$ cat config.mk
export PLATFORM = ihp-sg13g2
export DESIGN_NAME = lfsr_rng_arbiter_flat
export DESIGN_NICKNAME = d
export VERILOG_FILES = /design/src/rtl/lfsr_pkg.sv /design/src/rtl/lfsr_rng_arbiter_if.sv /design/src/rtl/rr_pick.sv /design/src/rtl/lfsr_rng_arbiter.sv /design/src/flat_wrapper.sv
export SDC_FILE = /design/constraint.sdc
export NUM_CORES = 1
export LEC_CHECK = 0
export BUFFER_PORTS_ARGS = -buffer_cell sg13g2_buf_1
export CELL_PAD_IN_SITES_DETAIL_PLACEMENT = 1
export CELL_PAD_IN_SITES_GLOBAL_PLACEMENT = 1
export CORE_MARGIN = 35
export CORE_UTILIZATION = 46
export CTS_CLUSTER_SIZE = 5
export DETAILED_ROUTE_END_ITERATION = 7
export GPL_ROUTABILITY_DRIVEN = 1
export GPL_TIMING_DRIVEN = 0
export PLACE_DENSITY = 0.94
export RECOVER_POWER = 50
export SYNTH_ARGS = -nofsm -noshare
export SYNTH_HDL_FRONTEND = slang
export SYNTH_SLANG_ARGS = --single-unit
$ cat constraint.sdc
create_clock -name clk -period 1.4 [get_ports clk]
set_input_delay 0.14 -clock clk [delete_from_list [all_inputs] [get_ports clk]]
set_output_delay 0.14 -clock clk [all_outputs]
set_load 0.03 [all_outputs]
$ cat src/rtl/lfsr_pkg.sv
// rtl/lfsr_pkg.sv - shared FSM encoding and LFSR helpers for the random-word arbiter
package lfsr_pkg;

  typedef enum logic [1:0] {
    IDLE  = 2'd0,
    SHIFT = 2'd1,
    DONE  = 2'd2
  } fsm_t;

  // Register width for a counter/pointer that must hold values 0..n-1.
  function automatic int cnt_width(input int n);
    return (n <= 2) ? 1 : $clog2(n);
  endfunction

  // Fibonacci step on an n-bit state carried in a 32-bit container.
  function automatic logic [31:0] lfsr_next(input logic [31:0] state,
                                            input logic [31:0] taps,
                                            input int          n);
    logic [31:0] mask;
    mask = (n >= 32) ? '1 : ((32'd1 << n) - 32'd1);
    return ((state << 1) | {31'd0, ^(state & taps)}) & mask;
  endfunction

endpackage

$ cat src/rtl/lfsr_rng_arbiter_if.sv
// rtl/lfsr_rng_arbiter_if.sv - request/grant/word bundle between requesters and the arbiter
interface lfsr_rng_arbiter_if #(
  parameter int N    = 4,
  parameter int NREQ = 4
) ();

  logic [NREQ-1:0] req;
  logic [NREQ-1:0] gnt;
  logic [N-1:0]    data;
  logic            data_valid;

  modport master (output req, input gnt, input data, input data_valid);
  modport slave  (input req, output gnt, output data, output data_valid);

endinterface

$ cat src/rtl/rr_pick.sv
// rtl/rr_pick.sv - rotating-priority one-hot select; req[ptr] has highest priority
module rr_pick #(
  parameter int NREQ = 4,
  parameter int PW   = 2
) (
  input  logic [NREQ-1:0] req,
  input  logic [PW-1:0]   ptr,
  output logic [NREQ-1:0] gnt,
  output logic [PW-1:0]   idx
);

  int j;

  // Walk offsets from farthest to nearest so the nearest requester wins.
  always_comb begin
    gnt = '0;
    idx = '0;
    j   = 0;
    for (int i = NREQ - 1; i >= 0; i--) begin
      j = int'(ptr) + i;
      if (j >= NREQ) j = j - NREQ;
      if (req[PW'(j)]) begin
        gnt          = '0;
        gnt[PW'(j)]  = 1'b1;
        idx          = PW'(j);
      end
    end
  end

endmodule

$ cat src/rtl/lfsr_rng_arbiter.sv
// rtl/lfsr_rng_arbiter.sv - round-robin shared LFSR producing one N-bit word per grant
module lfsr_rng_arbiter
  import lfsr_pkg::*;
#(
  parameter int           N    = 4,
  parameter logic [N-1:0] TAPS = 4'b1001,
  parameter int           NREQ = 4,
  parameter logic [N-1:0] SEED = 4'b0001
) (
  input  logic                clk,
  input  logic                reset,
  input  logic                seed_load,
  input  logic [N-1:0]        seed_val,
  lfsr_rng_arbiter_if.slave   bus,
  output logic                busy,
  output logic                seed_err
);

  localparam int CW = cnt_width(N);
  localparam int PW = cnt_width(NREQ);

  fsm_t            fsm;
  logic [N-1:0]    state;
  logic [N-1:0]    state_step;
  logic [CW-1:0]   cnt;
  logic [PW-1:0]   ptr;
  logic [PW-1:0]   gidx;
  logic [NREQ-1:0] pick_gnt;
  logic [PW-1:0]   pick_idx;

  rr_pick #(.NREQ(NREQ), .PW(PW)) u_rr_pick (
    .req (bus.req),
    .ptr (ptr),
    .gnt (pick_gnt),
    .idx (pick_idx)
  );

  // An all-zero state would never leave zero, so it is replaced by SEED.
  assign state_step = (state == '0) ? SEED
                                    : N'(lfsr_next(32'(state), 32'(TAPS), N));

  always_ff @(posedge clk or negedge reset) begin
    if (!reset) begin
      fsm            <= IDLE;
      state          <= SEED;
      cnt            <= '0;
      ptr            <= '0;
      gidx           <= '0;
      bus.gnt        <= '0;
      bus.data       <= '0;
      bus.data_valid <= 1'b0;
      busy           <= 1'b0;
      seed_err       <= 1'b0;
    end else begin
      seed_err <= 1'b0;
      case (fsm)
        IDLE: begin
          if (seed_load) begin
            if (seed_val == '0) begin
              state    <= SEED;
              seed_err <= 1'b1;
            end else begin
              state <= seed_val;
            end
          end else if (|bus.req) begin
            bus.gnt <= pick_gnt;
            gidx    <= pick_idx;
            cnt     <= CW'(N - 1);
            busy    <= 1'b1;
            fsm     <= SHIFT;
          end
        end
        SHIFT: begin
          state <= state_step;
          if (seed_load) seed_err <= 1'b1;
          if (cnt == '0) begin
            bus.data       <= state_step;
            bus.data_valid <= 1'b1;
            fsm            <= DONE;
          end else begin
            cnt <= cnt - 1'b1;
          end
        end
        DONE: begin
          if (seed_load) seed_err <= 1'b1;
          bus.data_valid <= 1'b0;
          bus.gnt        <= '0;
          busy           <= 1'b0;
          ptr            <= (gidx == PW'(NREQ - 1)) ? '0 : gidx + 1'b1;
          fsm            <= IDLE;
        end
        default: fsm <= IDLE;
      endcase
    end
  end

endmodule

$ cat src/flat_wrapper.sv
// flat-port wrapper written by rule: the top's interface ports become plain ports
module lfsr_rng_arbiter_flat import lfsr_pkg::*;
#(
  parameter int           N    = 4,
  parameter logic [N-1:0] TAPS = 4'b1001,
  parameter int           NREQ = 4,
  parameter logic [N-1:0] SEED = 4'b0001
)
  (clk, reset, seed_load, seed_val, busy, seed_err, bus_req, bus_gnt, bus_data, bus_data_valid);
  lfsr_rng_arbiter_if #(.N(N), .NREQ(NREQ)) bus_i ();
  input  logic clk;
  input  logic reset;
  input  logic seed_load;
  input  logic [N-1:0] seed_val;
  output logic busy;
  output logic seed_err;
  input wire logic [$bits(bus_i.req)-1:0] bus_req;
  output wire logic [$bits(bus_i.gnt)-1:0] bus_gnt;
  output wire logic [$bits(bus_i.data)-1:0] bus_data;
  output wire logic [$bits(bus_i.data_valid)-1:0] bus_data_valid;
  assign bus_i.req = bus_req;
  assign bus_gnt = bus_i.gnt;
  assign bus_data = bus_i.data;
  assign bus_data_valid = bus_i.data_valid;
  lfsr_rng_arbiter #(.N(N), .TAPS(TAPS), .NREQ(NREQ), .SEED(SEED)) u_core (.clk(clk), .reset(reset), .seed_load(seed_load), .seed_val(seed_val), .bus(bus_i), .busy(busy), .seed_err(seed_err));
endmodule
==> results.md, run 1 <==
Run status:
- The flow ran to the end, and the final reports show no timing, DRC or antenna violations.

Power and ir drop:
- For this design the static power due to leakage is 103.4 nW.
- For this design the ratio of total power to cell area is around 1100 mW/mm^2.
- IR analysis of the VDD net gives a maximum drop of between 10000 and 15000 uV.

Finish:
- The area growth from synthesis to layout is 12.21%.
- The post-layout instance area is between 0.002 and 0.0025 mm^2.
- After filler insertion, the fill cell instance count of the layout stands at about 280.
- The library cells used most frequently in the layout, excluding fill and tap cells, are sg13g2_buf_1, sg13g2_dfrbpq_1, sg13g2_o21ai_1, sg13g2_inv_1, sg13g2_a21oi_1.
- The antenna cell count is 0.
- After the last flow step, the layout net total stands at between 150 and 200.
- The commonest non-fill, non-tap cell in the layout is sg13g2_buf_1.
- Cells with a size suffix above 1 make up between 10% and 20% of the layout.
- The post-layout instance count excluding filler cells is between 150 and 200.

Setup path:
- The slowest stage of the critical path is the sg13g2_dfrbpq_1 cell.
- The critical path contains buffers and inverters numbering 2 combined.
- Traced cell by cell, the critical path runs through buf_8, buf_1, a21oi_1, o21ai_1, a21oi_1, mux2_1.
- Data on the critical path is required at its endpoint by around 1.5 ns.
- By instance count, the cell type seen most on the critical path is sg13g2_a21oi_1.
- STA classifies the critical path startpoint as a flop.
- The kind of cell adding the most delay to the critical path is compound AO/OA/AOI/OAI gates.
- The worst setup path is of the reg -> reg kind.
- The peak fanout along the critical path is 8.
- The kind of end point of the critical path is a flop.
- The highest cell delay on the worst timing path is around 0.2 ns.
- The arrival time reported for the critical path endpoint is between 1 and 1.5 ns.

Place:
- Counting tap cells, the placed design contains a total of 148 instances.
- Summing all placed instances gives a cell area of between 0.002 and 0.0025 mm^2.
- The post-DP HPWL is between 3000 and 4000 um.
- Input and output buffers added on the ports amount to 18.
- The placer's final routability congestion estimate is slightly above 0.5.

Clock tree:
- The clock drives 21 sinks.
- In this run the deepest clock path goes through 2 buffers.
- The clock tree from TritonCTS is built.
- The later pin in the worst-skew pair is clocked with a latency of 0.20 ns.
- After clock tree synthesis, the setup repair step added 0 buffers.
- The register clock-pin slew on the reported worst setup and hold paths is approximately 0.070 ns.
- Clock tree synthesis inserted a total of 5 buffers.
- The count of hold-fix buffers inserted at cts is 0.
- The deepest level of the CTS H-tree is 2.
- The number of gates resized after cts is 0.
- The clock root buffer is sg13g2_buf_2.

Detailed routing:
- The via count is between 900 and 1000.
- The total iterations of the first detailed-routing run is 4.
- The via count normalized by instance count is 6.000.
- The wire length on Metal2 is roughly 2400 um.
- After detailed routing, the average wire length per cell comes to 27.40 um.
- The final layout contains routed wiring with a total length of approximately 4300 um.
- The DRC violation total after the first TritonRoute iteration is 48.
- The routed design uses ~48 um of Metal4 wire.
- The total Metal3 wirelength after detailed routing is about 1800 um.
- Once detail routing completed, the nets flagged for antenna violations numbered 0.
- The post-detailed-route DRC marker count is 0.

Global routing:
- The global-route congestion overflow total is 0.
- The initial antenna violation count is 0.
- Entering global routing, the biggest net connects 9 pins.
- The Metal4 layer usage reported by global route is 0%.
- Global routing consumed, on the Metal3 layer, around 5% of the routing resources.
- The first global-routing pass estimated 6710 um of wire.
- In this run the most used layer during global routing was Metal2.
- Global routing consumed, on the Metal2 layer, about 8.3% of the routing resources.
- The via count of the first global-routing pass came to between 1000 and 1500.
- Global routing used between 3 and 4% of the available tracks across all layers.

Synthesis:
- Each instance of the synthesized netlist takes up on average 16.57 um^2.
- Synthesis handed over a netlist of ~120 instances.
- The number of different library cells used by synthesis comes to 29.
- For this run, the register share of the synthesized area comes to 50.90%.
- The number of warning messages in the yosys log is 1.
- The netlist area before placement is 0.002021 mm^2.
- After synthesis the netlist holds a flip-flop and latch count of 21.

STA:
- The share of the clock period used by the worst path after layout is between 70 and 80%.
- The max-fanout violation count is 0.
- Setup repair after global routing left no endpoint under its margin.
- The hold violation count in the final report is 0.
- The max-slew violation count is 0.
- The setup clock skew after layout is around 0.007 ns.
- The relative slew slack is between 90% and 100%.
- After routing, the total negative slack on setup checks comes to 0 ns.
- The shortest period the worst path allows is around 1.0 ns.
- The slew at the pin closest to its max-slew limit is about 0.22 ns.
- The final setup violation count is 0.
- The final hold slack is between 0.15 and 0.2 ns.
- Based on the critical path, the design can be clocked at up to just under 1 GHz.

Floorplan:
- In this run the horizontal extent of the chip is ~140 um.
- The die outline area is roughly 0.019 mm^2.
- The initialized floorplan defines 16 standard-cell rows.
- The initial utilization of the core area, before any placement, comes to approximately half.
- After floorplanning, the core was sized to cover 0.004006 mm^2.
- The I/O pin total is 22.
- For this floorplan the total number of well-tap instances is 0.
- The overall die height is 136.3 um.

Min path:
- In this run the worst hold path is classified as in -> reg.

Job:
- The number of max-capacitance violations reported is 0.
cells by family after synthesis:
family / synth area share, %
and+or+nand+nor: 18.85
AOI/OAI and AO/OA: 17.14
DFF: 50.90
buffers and inverters: 6.554
muxes: 5.476
xor gates and xnor gates: 0.7182
other: 0.3591
registers in the layout, summed over array words and instances, names as in the netlist:
signal,count
u_core.bus.data,4
u_core.bus.data_valid,1
u_core.bus.gnt,2
u_core.busy,1
u_core.cnt,2
u_core.fsm,2
u_core.gidx,2
u_core.ptr,2
u_core.seed_err,1
u_core.state,4
worst min-delay path: cells and delay by family:
kind	cells	cell delay [ns]
compound gates	2	0.12
buf+inv	1	0.06
where the power goes:
group          switching (mW)  internal [mW]  total (mW)
registers               0.132           1.21        1.34
logic                   0.503          0.368       0.871
clock network           0.132         0.0779       0.210
cell type report:
cell class | instances | area (um^2) | share of cell area (%)
clock buffers | 5 | 45.36 | 2.000
clock inverters | 3 | 16.33 | 0.7200
flip-flops and latches | 21 | 1029 | 45.36
inverters | 10 | 56.25 | 2.480
tie cells | 2 | 14.52 | 0.6400
plain buffers | 6 | 76.20 | 3.360
multi-input cells | 84 | 849.1 | 37.44
repair buffers | 25 | 181.4 | 8.000
through the flow:
stage	setup slack [ns]	utilization, %	total power, mW
after global routing	0.2637	56.61	2.578
after detailed placement	0.3895	55.16	2.250
after CTS	0.3581	56.70	2.457
after global placement	0.4684	53.89	2.167
after floorplan	0.6116	-	1.972
final	0.3658	56.61	2.421
worst paths after layout:
kind | from | endpoint | slack [ns] | cells after the start
worst max-delay path | u_core.ptr[1] | u_core.gidx[1] | 0.37 | 6
worst min-delay path | seed_load | u_core.state[3] | 0.16 | 3
worst max register to register | u_core.ptr[1] | u_core.gidx[1] | 0.37 | 6
worst min register to register | u_core.bus.data[1] | u_core.bus.data[1] | 0.30 | 2
max in group asynchronous | reset | u_core.state[2] | 0.77 | 3
min in group asynchronous | reset | u_core.seed_err | 0.34 | 2
synth_stat cells (all sizes together):
library cell / count / share of area [%]
a21o: 1 / 0.63
a21oi: 12 / 5.4
a221oi: 1 / 0.72
a22oi: 6 / 3.2
and2: 2 / 0.90
buf: 6 / 3.8
dfrbpq: 21 / 51
inv: 10 / 2.8
mux2: 6 / 5.5
nand2: 11 / 4.3
nand2b: 4 / 1.8
nand3: 3 / 1.3
nor2: 2 / 0.72
nor2b: 10 / 4.7
nor3: 4 / 2.2
nor4: 1 / 1.1
o21ai: 16 / 7.2
or2: 4 / 1.9
tielo: 1 / 0.36
xnor2: 1 / 0.72
routing by layer:
metal   part of all wire (%)  vias to the layer above
Metal2                    57                      429
Metal1                     -                      496
Metal3                    42                       11
Metal5                     0                        -
Metal4                   1.1                        0
Power figures use the tool's default switching activity.
==> run 2, diff against run 1 <==
--- a/config.mk
+++ b/config.mk
@@ -9,12 +9,12 @@
 export CELL_PAD_IN_SITES_DETAIL_PLACEMENT = 1
 export CELL_PAD_IN_SITES_GLOBAL_PLACEMENT = 1
 export CORE_MARGIN = 35
-export CORE_UTILIZATION = 46
+export CORE_UTILIZATION = 43
 export CTS_CLUSTER_SIZE = 5
 export DETAILED_ROUTE_END_ITERATION = 7
 export GPL_ROUTABILITY_DRIVEN = 1
 export GPL_TIMING_DRIVEN = 0
-export PLACE_DENSITY = 0.94
+export PLACE_DENSITY = 0.9
 export RECOVER_POWER = 50
 export SYNTH_ARGS = -nofsm -noshare
 export SYNTH_HDL_FRONTEND = slang
==> constraint.sdc (replaced) <==
create_clock -name clk -period 1 [get_ports clk]
set_input_delay 0.1 -clock clk [delete_from_list [all_inputs] [get_ports clk]]
set_output_delay 0.1 -clock clk [all_outputs]
set_load 0.03 [all_outputs]
==> results.md, run 2 (synthesis results as in run 1) <==
Run status:
- The flow ran to the end, and the final reports show no timing, DRC or antenna violations.

Clock tree:
- The number of buffers created by CTS is 5.
- The count of hold-fix buffers inserted at cts is 0.
- The clock tree synthesis step divided the H-tree into 2 levels.
- The number of sinks driven by the clock tree is 21.
- The buffers inserted during post-CTS setup optimization is 0.
- The insertion delay to the later sink of the worst-skew pair is 0.20 ns.
- The clock tree from TritonCTS is built.
- The longest clock path from root to sink contains 2 buffers.
- The clock root buffer is sg13g2_buf_2.
- The register clock-pin slew on the reported worst setup and hold paths is 0.07 ns.

Floorplan:
- In this run the horizontal extent of the chip is roughly 140 um.
- In this run the vertical extent of the chip is 138.6 um.
- The floorplan has 17 rows.
- Once the floorplan was initialized, standard cells occupied a little under half of the core.
- The placeable core area is around 0.0044 mm^2.
- For this design the top-level I/O count stands at 22.
- The die outline area is roughly 0.019 mm^2.
- The flow inserted 0 tap cells.

STA:
- Setup violations remaining at the end of the flow were counted as 0.
- On the final layout, the worst clock skew is just under 0.008 ns.
- The relative slew slack is about nine tenths.
- Once routing completed, OpenROAD measured the worst setup slack at a little under 0.07 ns.
- The max-slew violation count came to 0.
- Dividing the final minimum period by the clock period gives 93.20%.
- The max-fanout violation count is 0.
- Setup repair after global routing left no endpoint under its margin.
- Counting I/O delays and the setup requirement, the final critical path takes approximately 0.93 ns.
- The hold violation count in the final report came to 0.
- At the pin with the least slew margin, the transition time is approximately 0.24 ns.
- Based on the critical path, the design can be clocked at up to approximately 1.1 GHz.

Finish:
- The finished cells cover about 0.0023 mm^2.
- The filler cell count in the final layout is between 300 and 400.
- The share of the core filled with cells is 52.36%.
- The post-layout instance count excluding filler cells is approximately 160.
- The share of post-route cells with drive strength above 1 is a little over an eighth.
- The largest registers in the layout are u_core.bus.data (4), u_core.state (4).
- The multi-input logic area is 852.8 um^2.
- In the layout the commonest cells are sg13g2_buf_1, sg13g2_dfrbpq_1, sg13g2_o21ai_1, sg13g2_a21oi_1, sg13g2_inv_1.
- The net count of the finished layout is 166.
- The area growth from synthesis to final layout is 13.46%.
- Leaving out fill and tap cells, the most frequent cell in the layout is sg13g2_buf_1.
- The total area of sequential cells is between 0.001 and 0.0015 mm^2.
- The antenna cell count is 0.

Detailed routing:
- Using the TritonRoute via totals, the vias-per-cell ratio works out to ~6.1.
- Detailed routing placed a total of between 100 and 150 um of wire on Metal4.
- The final route contains approximately 950 vias.
- The post-detailed-route DRC marker count is 0.
- Once detail routing completed, the nets flagged for antenna violations numbered 0.
- After detailed routing, the Metal3 layer carries ~1800 um of wire.
- The wire length reported by the detailed router is approximately 4200 um.
- The DRC violation total after the first TritonRoute iteration is 61.
- The first detailed-routing pass ran for 4 iterations.
- For this block, wires on Metal2 add up to between 2000 and 2500 um.
- The routed wirelength normalized by instance count is between 20 and 30 um.

Setup path:
- The worst setup path is launched from a flop.
- Data on the critical path is required at its endpoint by roughly 1.1 ns.
- STA classifies the critical path endpoint as a flop.
- The arrival time reported for the critical path endpoint is approximately 1.0 ns.
- Of all nets on the critical path, the largest fanout is 8.
- The critical path in this run is classified as reg -> reg.

Power and ir drop:
- The total power density per cell area is ~1500 mW/mm^2.
- IR analysis of the VDD net gives a maximum drop of 6502 uV.
- The leakage power of the design is ~130 nW.

Min path:
- The min-delay analysis places its worst path in the category in -> reg.

Place:
- Detailed placement finished with a half-perimeter wire length of 3485 um.
- Routability-driven placement finished with a final weighted congestion of between 0.5 and 0.6.
- The worst slack at placement is -0.03294 ns.
- In this run the cell area measured after placement is 0.002210 mm^2.
- The instance count after placement with tap cells included is around 150.
- The count of input and output buffers is 18.

Global routing:
- The global-route congestion overflow total is 0.
- The via count of the first global-routing pass was 993.
- The global-route wire length before repair is 6472 um.
- The initial antenna violation count is 0.
- Global routing consumed, over all layers together, roughly 3.0% of the routing resources.
- The maximum number of pins on one net before global-route repair is 9.

Job:
- The number of max-capacitance violations reported is 0.
run 2: path summary, 6_finish.rpt:
path	start	end	slack, ns	depth (start not counted)
setup / recovery	u_core.ptr[1]	u_core.gidx[0]	0.07	5
hold / removal	seed_load	u_core.state[3]	0.13	3
setup reg to reg	u_core.ptr[1]	u_core.gidx[0]	0.07	5
hold reg to reg	u_core.bus.data_valid	u_core.bus.data_valid	0.32	1
max in group asynchronous	reset	u_core.bus.data[3]	0.42	3
min in group asynchronous	reset	u_core.fsm[0]	0.26	2
run 2: routing by layer:
metal   share of wire [%]  global-route usage [%]  vias up
Metal1                  -                       -      495
Metal2                 55                   7.682      433
Metal3                 42                   4.630       21
Metal4                2.5                       0        0
Metal5                  0                       0        -
run 2: layout make-up:
| cell class | instances | share of cell area (%) |
|---|---|---|
| multi-input cells | 84 | 37.18 |
| repair buffers | 25 | 8.703 |
| plain buffers | 6 | 3.323 |
| inverters | 10 | 2.532 |
| tie cells | 2 | 0.6329 |
| flip-flops and latches | 21 | 44.94 |
| clock buffers | 5 | 1.978 |
| clock inverters | 3 | 0.7120 |
run 2: critical path, cell delays in order, from the launching register on:
cell	delay, ns
sg13g2_dfrbpq_2	0.20
sg13g2_buf_8	0.07
sg13g2_buf_8	0.07
sg13g2_mux2_2	0.17
sg13g2_a221oi_1	0.16
sg13g2_mux2_1	0.14
run 2: power by group:
part | switching [mW] | internal, mW
Sequential | 0.192 | 1.70
Clock | 0.179 | 0.109
Combinational | 0.714 | 0.553
run 2: stage by stage:
| step | TNS, ns | power, mW | hold slack (ns) |
|---|---|---|---|
| finish | 0 | 3.443 | 0.1250 |
| global route | 0 | 3.638 | 0.1205 |
| CTS | 0 | 3.436 | 0.1181 |
| detailed placement | -0.05192 | 3.146 | 0.3035 |
| global placement | 0 | 3.036 | 0.2728 |
| floorplan | 0 | 2.761 | 0.1970 |
run 2: timing repair:
action                     4_1_cts  5_1_grt
gates resized for setup          2        4
setup endpoints to repair        4        8
pin swaps                        0        1
==> run 3, diff against run 2 <==
--- a/config.mk
+++ b/config.mk
@@ -16,6 +16,7 @@
 export GPL_TIMING_DRIVEN = 0
 export PLACE_DENSITY = 0.9
 export RECOVER_POWER = 50
+export SETUP_SLACK_MARGIN = 0.4
 export SYNTH_ARGS = -nofsm -noshare
 export SYNTH_HDL_FRONTEND = slang
 export SYNTH_SLANG_ARGS = --single-unit
==> results.md, run 3 (synthesis results as in run 1) <==
Finish:
- The share of post-route cells with drive strength above 1 is 32.65%.
- The commonest non-fill, non-tap cell in the layout is sg13g2_buf_1.
- With fillers left out, the area of the finished cells amounts to around 0.0031 mm^2.
- The library cells used most frequently in the layout, excluding fill and tap cells, are sg13g2_buf_1, sg13g2_o21ai_1, sg13g2_buf_8, sg13g2_dfrbpq_1, sg13g2_inv_1.
- Cells fill between 70% and 80% of the core in the end.
- After filler insertion, the fill cell instance count of the layout stands at around 270.
- The antenna cell count is 0.
- The post-layout instance count excluding filler cells is around 200.
- The area growth from synthesis to final layout is 55.66%.
- The largest registers in the layout are u_core.bus.data (4), u_core.state (4).
- The total number of nets in the final design is roughly 210.

STA:
- The hold violation count in the final report came to 0.
- The slew at the pin closest to its max-slew limit is 0.2602 ns.
- The max-slew violation count is 0.
- Setup violations remaining at the end of the flow were counted as 1.
- The final critical-path setup slack is -0.008567 ns.
- The maximum clock frequency is ~0.99 GHz.
- The final hold slack is ~0.12 ns.
- The max-fanout violation count came to 0.
- The relative slew slack is about nine tenths.
- After layout, the minimum clock period comes to just over 1 ns.
- The worst path uses 100.9% of the clock period.
- Setup total negative slack on the finished layout was measured at -0.008567 ns.
- Setup repair after global routing could not meet its margin everywhere.
- For the final database, setup skew stands at around 0.011 ns.

Place:
- After detailed placement, the total cell area comes to 0.002252 mm^2.
- The congestion estimate from routability-driven global placement came to around 0.52.
- Counting tap cells, the placed design contains a total of ~150 instances.
- Timing analysis after detailed placement gives a worst setup slack of -0.02844 ns.
- The post-DP HPWL is roughly 3600 um.
- Buffers placed on the I/O ports in this run total 18.

Setup path:
- In this run the worst path has a maximum fanout of 6.
- In this design, the largest share of critical-path delay is due to buffers and inverters.
- The number of buffers and inverters on the critical path is 4.
- The kind of end point of the critical path is a flop.
- The arrival time reported for the critical path endpoint is 1.09 ns.
- The required time reported for the critical path endpoint is around 1.1 ns.
- The worst setup path is launched from a flop.
- The setup path with the least slack is of type reg -> reg.
- The highest cell delay on the worst timing path is 0.20 ns.
- The signal on the critical path passes through buf_8, buf_16, buf_2, buf_16, o21ai_1, and2_1, o21ai_1, o21ai_1.
- For this design, the slowest cell found on the critical path is sg13g2_dfrbpq_2.
- Among the stages of the critical path, the cell type that occurs most often is sg13g2_o21ai_1.

Detailed routing:
- The total Metal3 wirelength after detailed routing is between 2000 and 3000 um.
- The wire length reported by the detailed router is a little over 7000 um.
- The routed wirelength normalized by instance count is ~36 um.
- The DRC violation total after the first TritonRoute iteration is slightly below 90.
- The first TritonRoute pass finished after 4 iterations.
- The wire length on Metal2 is 3732 um.
- For this run, design rule violations remaining after detail routing come to 0.
- The count of nets left with antenna violations once routing finished came out at 0.
- The total length of routed Metal4 wires is just over 500 um.
- The via count normalized by instance count is ~6.6.
- The via count is around 1300.

Power and ir drop:
- The design draws 5.069 mW.
- The total power density per cell area is 1611 mW/mm^2.
- The leakage power of the design is about 86 nW.
- The maximum VDD drop is roughly 15000 uV.

Run status:
- The run finished, with violations left.
- The checks that failed: setup timing.

Floorplan:
- The die outline area is about 0.019 mm^2.
- The standard-cell row count is 17.
- The I/O pin total is 22.
- For this configuration, the core starts out at a cell density of a little under half.
- The horizontal die dimension is ~140 um.
- The number of tap cells added at floorplan is 0.
- The die is about 140 um tall.
- The total area inside the core boundary comes to approximately 0.0044 mm^2.

Clock tree:
- The register clock-pin slew on the reported worst setup and hold paths is around 0.07 ns.
- The number of buffers created by CTS is 5.
- TritonCTS built the clock tree.
- The number of buffers between clock root and the deepest sink is 2.
- The count of hold-fix buffers inserted at cts is 0.
- For this design, the sink count on the clock tree is 21.
- The clock tree synthesis step divided the H-tree into 2 levels.
- The cell sitting at the root of the clock tree is a sg13g2_buf_2.
- Clock latency on the worst-skew pair, taken at its later pin, is approximately 0.22 ns.

Min path:
- The class of the tightest hold or removal check is in -> reg.

Global routing:
- The initial antenna violation count is 0.
- The aggregate global-route resource usage is between 4 and 5%.
- The via count of the first global-routing pass is around 1300.
- Entering global routing, the biggest net connects 9 pins.
- Summed over all layers, the global routing overflow is 0.
- The first global-routing pass estimated just over 9000 um of wire.

Job:
- The number of max-capacitance violations reported is 0.
## run 3: changes by cell type in the layout (fill, tap and decap cells not counted), moves of 7 or more
| cell | previous run | this run |
|---|---|---|
| sg13g2_buf_8 | 2 | 14 |
| sg13g2_dfrbpq_2 | 1 | 9 |
| sg13g2_a21oi_1 | 12 | 5 |
| sg13g2_buf_1 | 25 | 43 |
| sg13g2_dfrbpq_1 | 20 | 12 |
| sg13g2_a21oi_2 | 0 | 7 |
| sg13g2_buf_16 | 0 | 7 |
## run 3: routing by layer
layer / GRT usage, % / part of all wire, %
Metal5: 0 / 0
Metal3: 6.173 / 40
Metal4: 0.1600 / 7.2
Metal2: 11.43 / 53
## run 3: power breakdown
group	total (mW)	internal [mW]	switching [mW]
combinational	2.75	1.59	1.15
sequential	1.99	1.72	0.268
clock	0.334	0.110	0.224
total	5.07	3.42	1.65
## run 3: tightest hold or removal path: cells and delay by family
kind | cells | cell delay, ns
AOI/OAI and AO/OA | 2 | 0.15
buffers and inverters | 1 | 0.06
## run 3: path summary, 6_finish.rpt
path	start	to	slack, ns	depth (start not counted)
min in group asynchronous	reset	u_core.fsm[0]	0.17	2
min reg2reg	u_core.gidx[1]	u_core.gidx[1]	0.35	1
max in group asynchronous	reset	u_core.state[1]	0.49	3
min	seed_load	u_core.state[3]	0.12	3
max	u_core.ptr[1]	u_core.bus.gnt[0]	-0.009	8
max reg2reg	u_core.ptr[1]	u_core.bus.gnt[0]	-0.009	8
## run 3: area by class of cell
type | instances | area (um^2) | share of cell area [%]
plain buffers | 6 | 121.6 | 3.864
clock buffers | 5 | 45.36 | 1.442
tie cells | 2 | 14.52 | 0.4614
flip-flops and latches | 21 | 1045 | 33.22
inverters | 10 | 68.95 | 2.191
repair buffers | 65 | 918.1 | 29.18
clock inverters | 3 | 16.33 | 0.5190
multi-input cells | 84 | 916.3 | 29.12
## run 3: what timing repair did
action,in CTS,in global routing
pin swaps,22,15
resized for setup,60,16
setup endpoints to repair,30,30
cloned,0,0
setup buffers,27,12
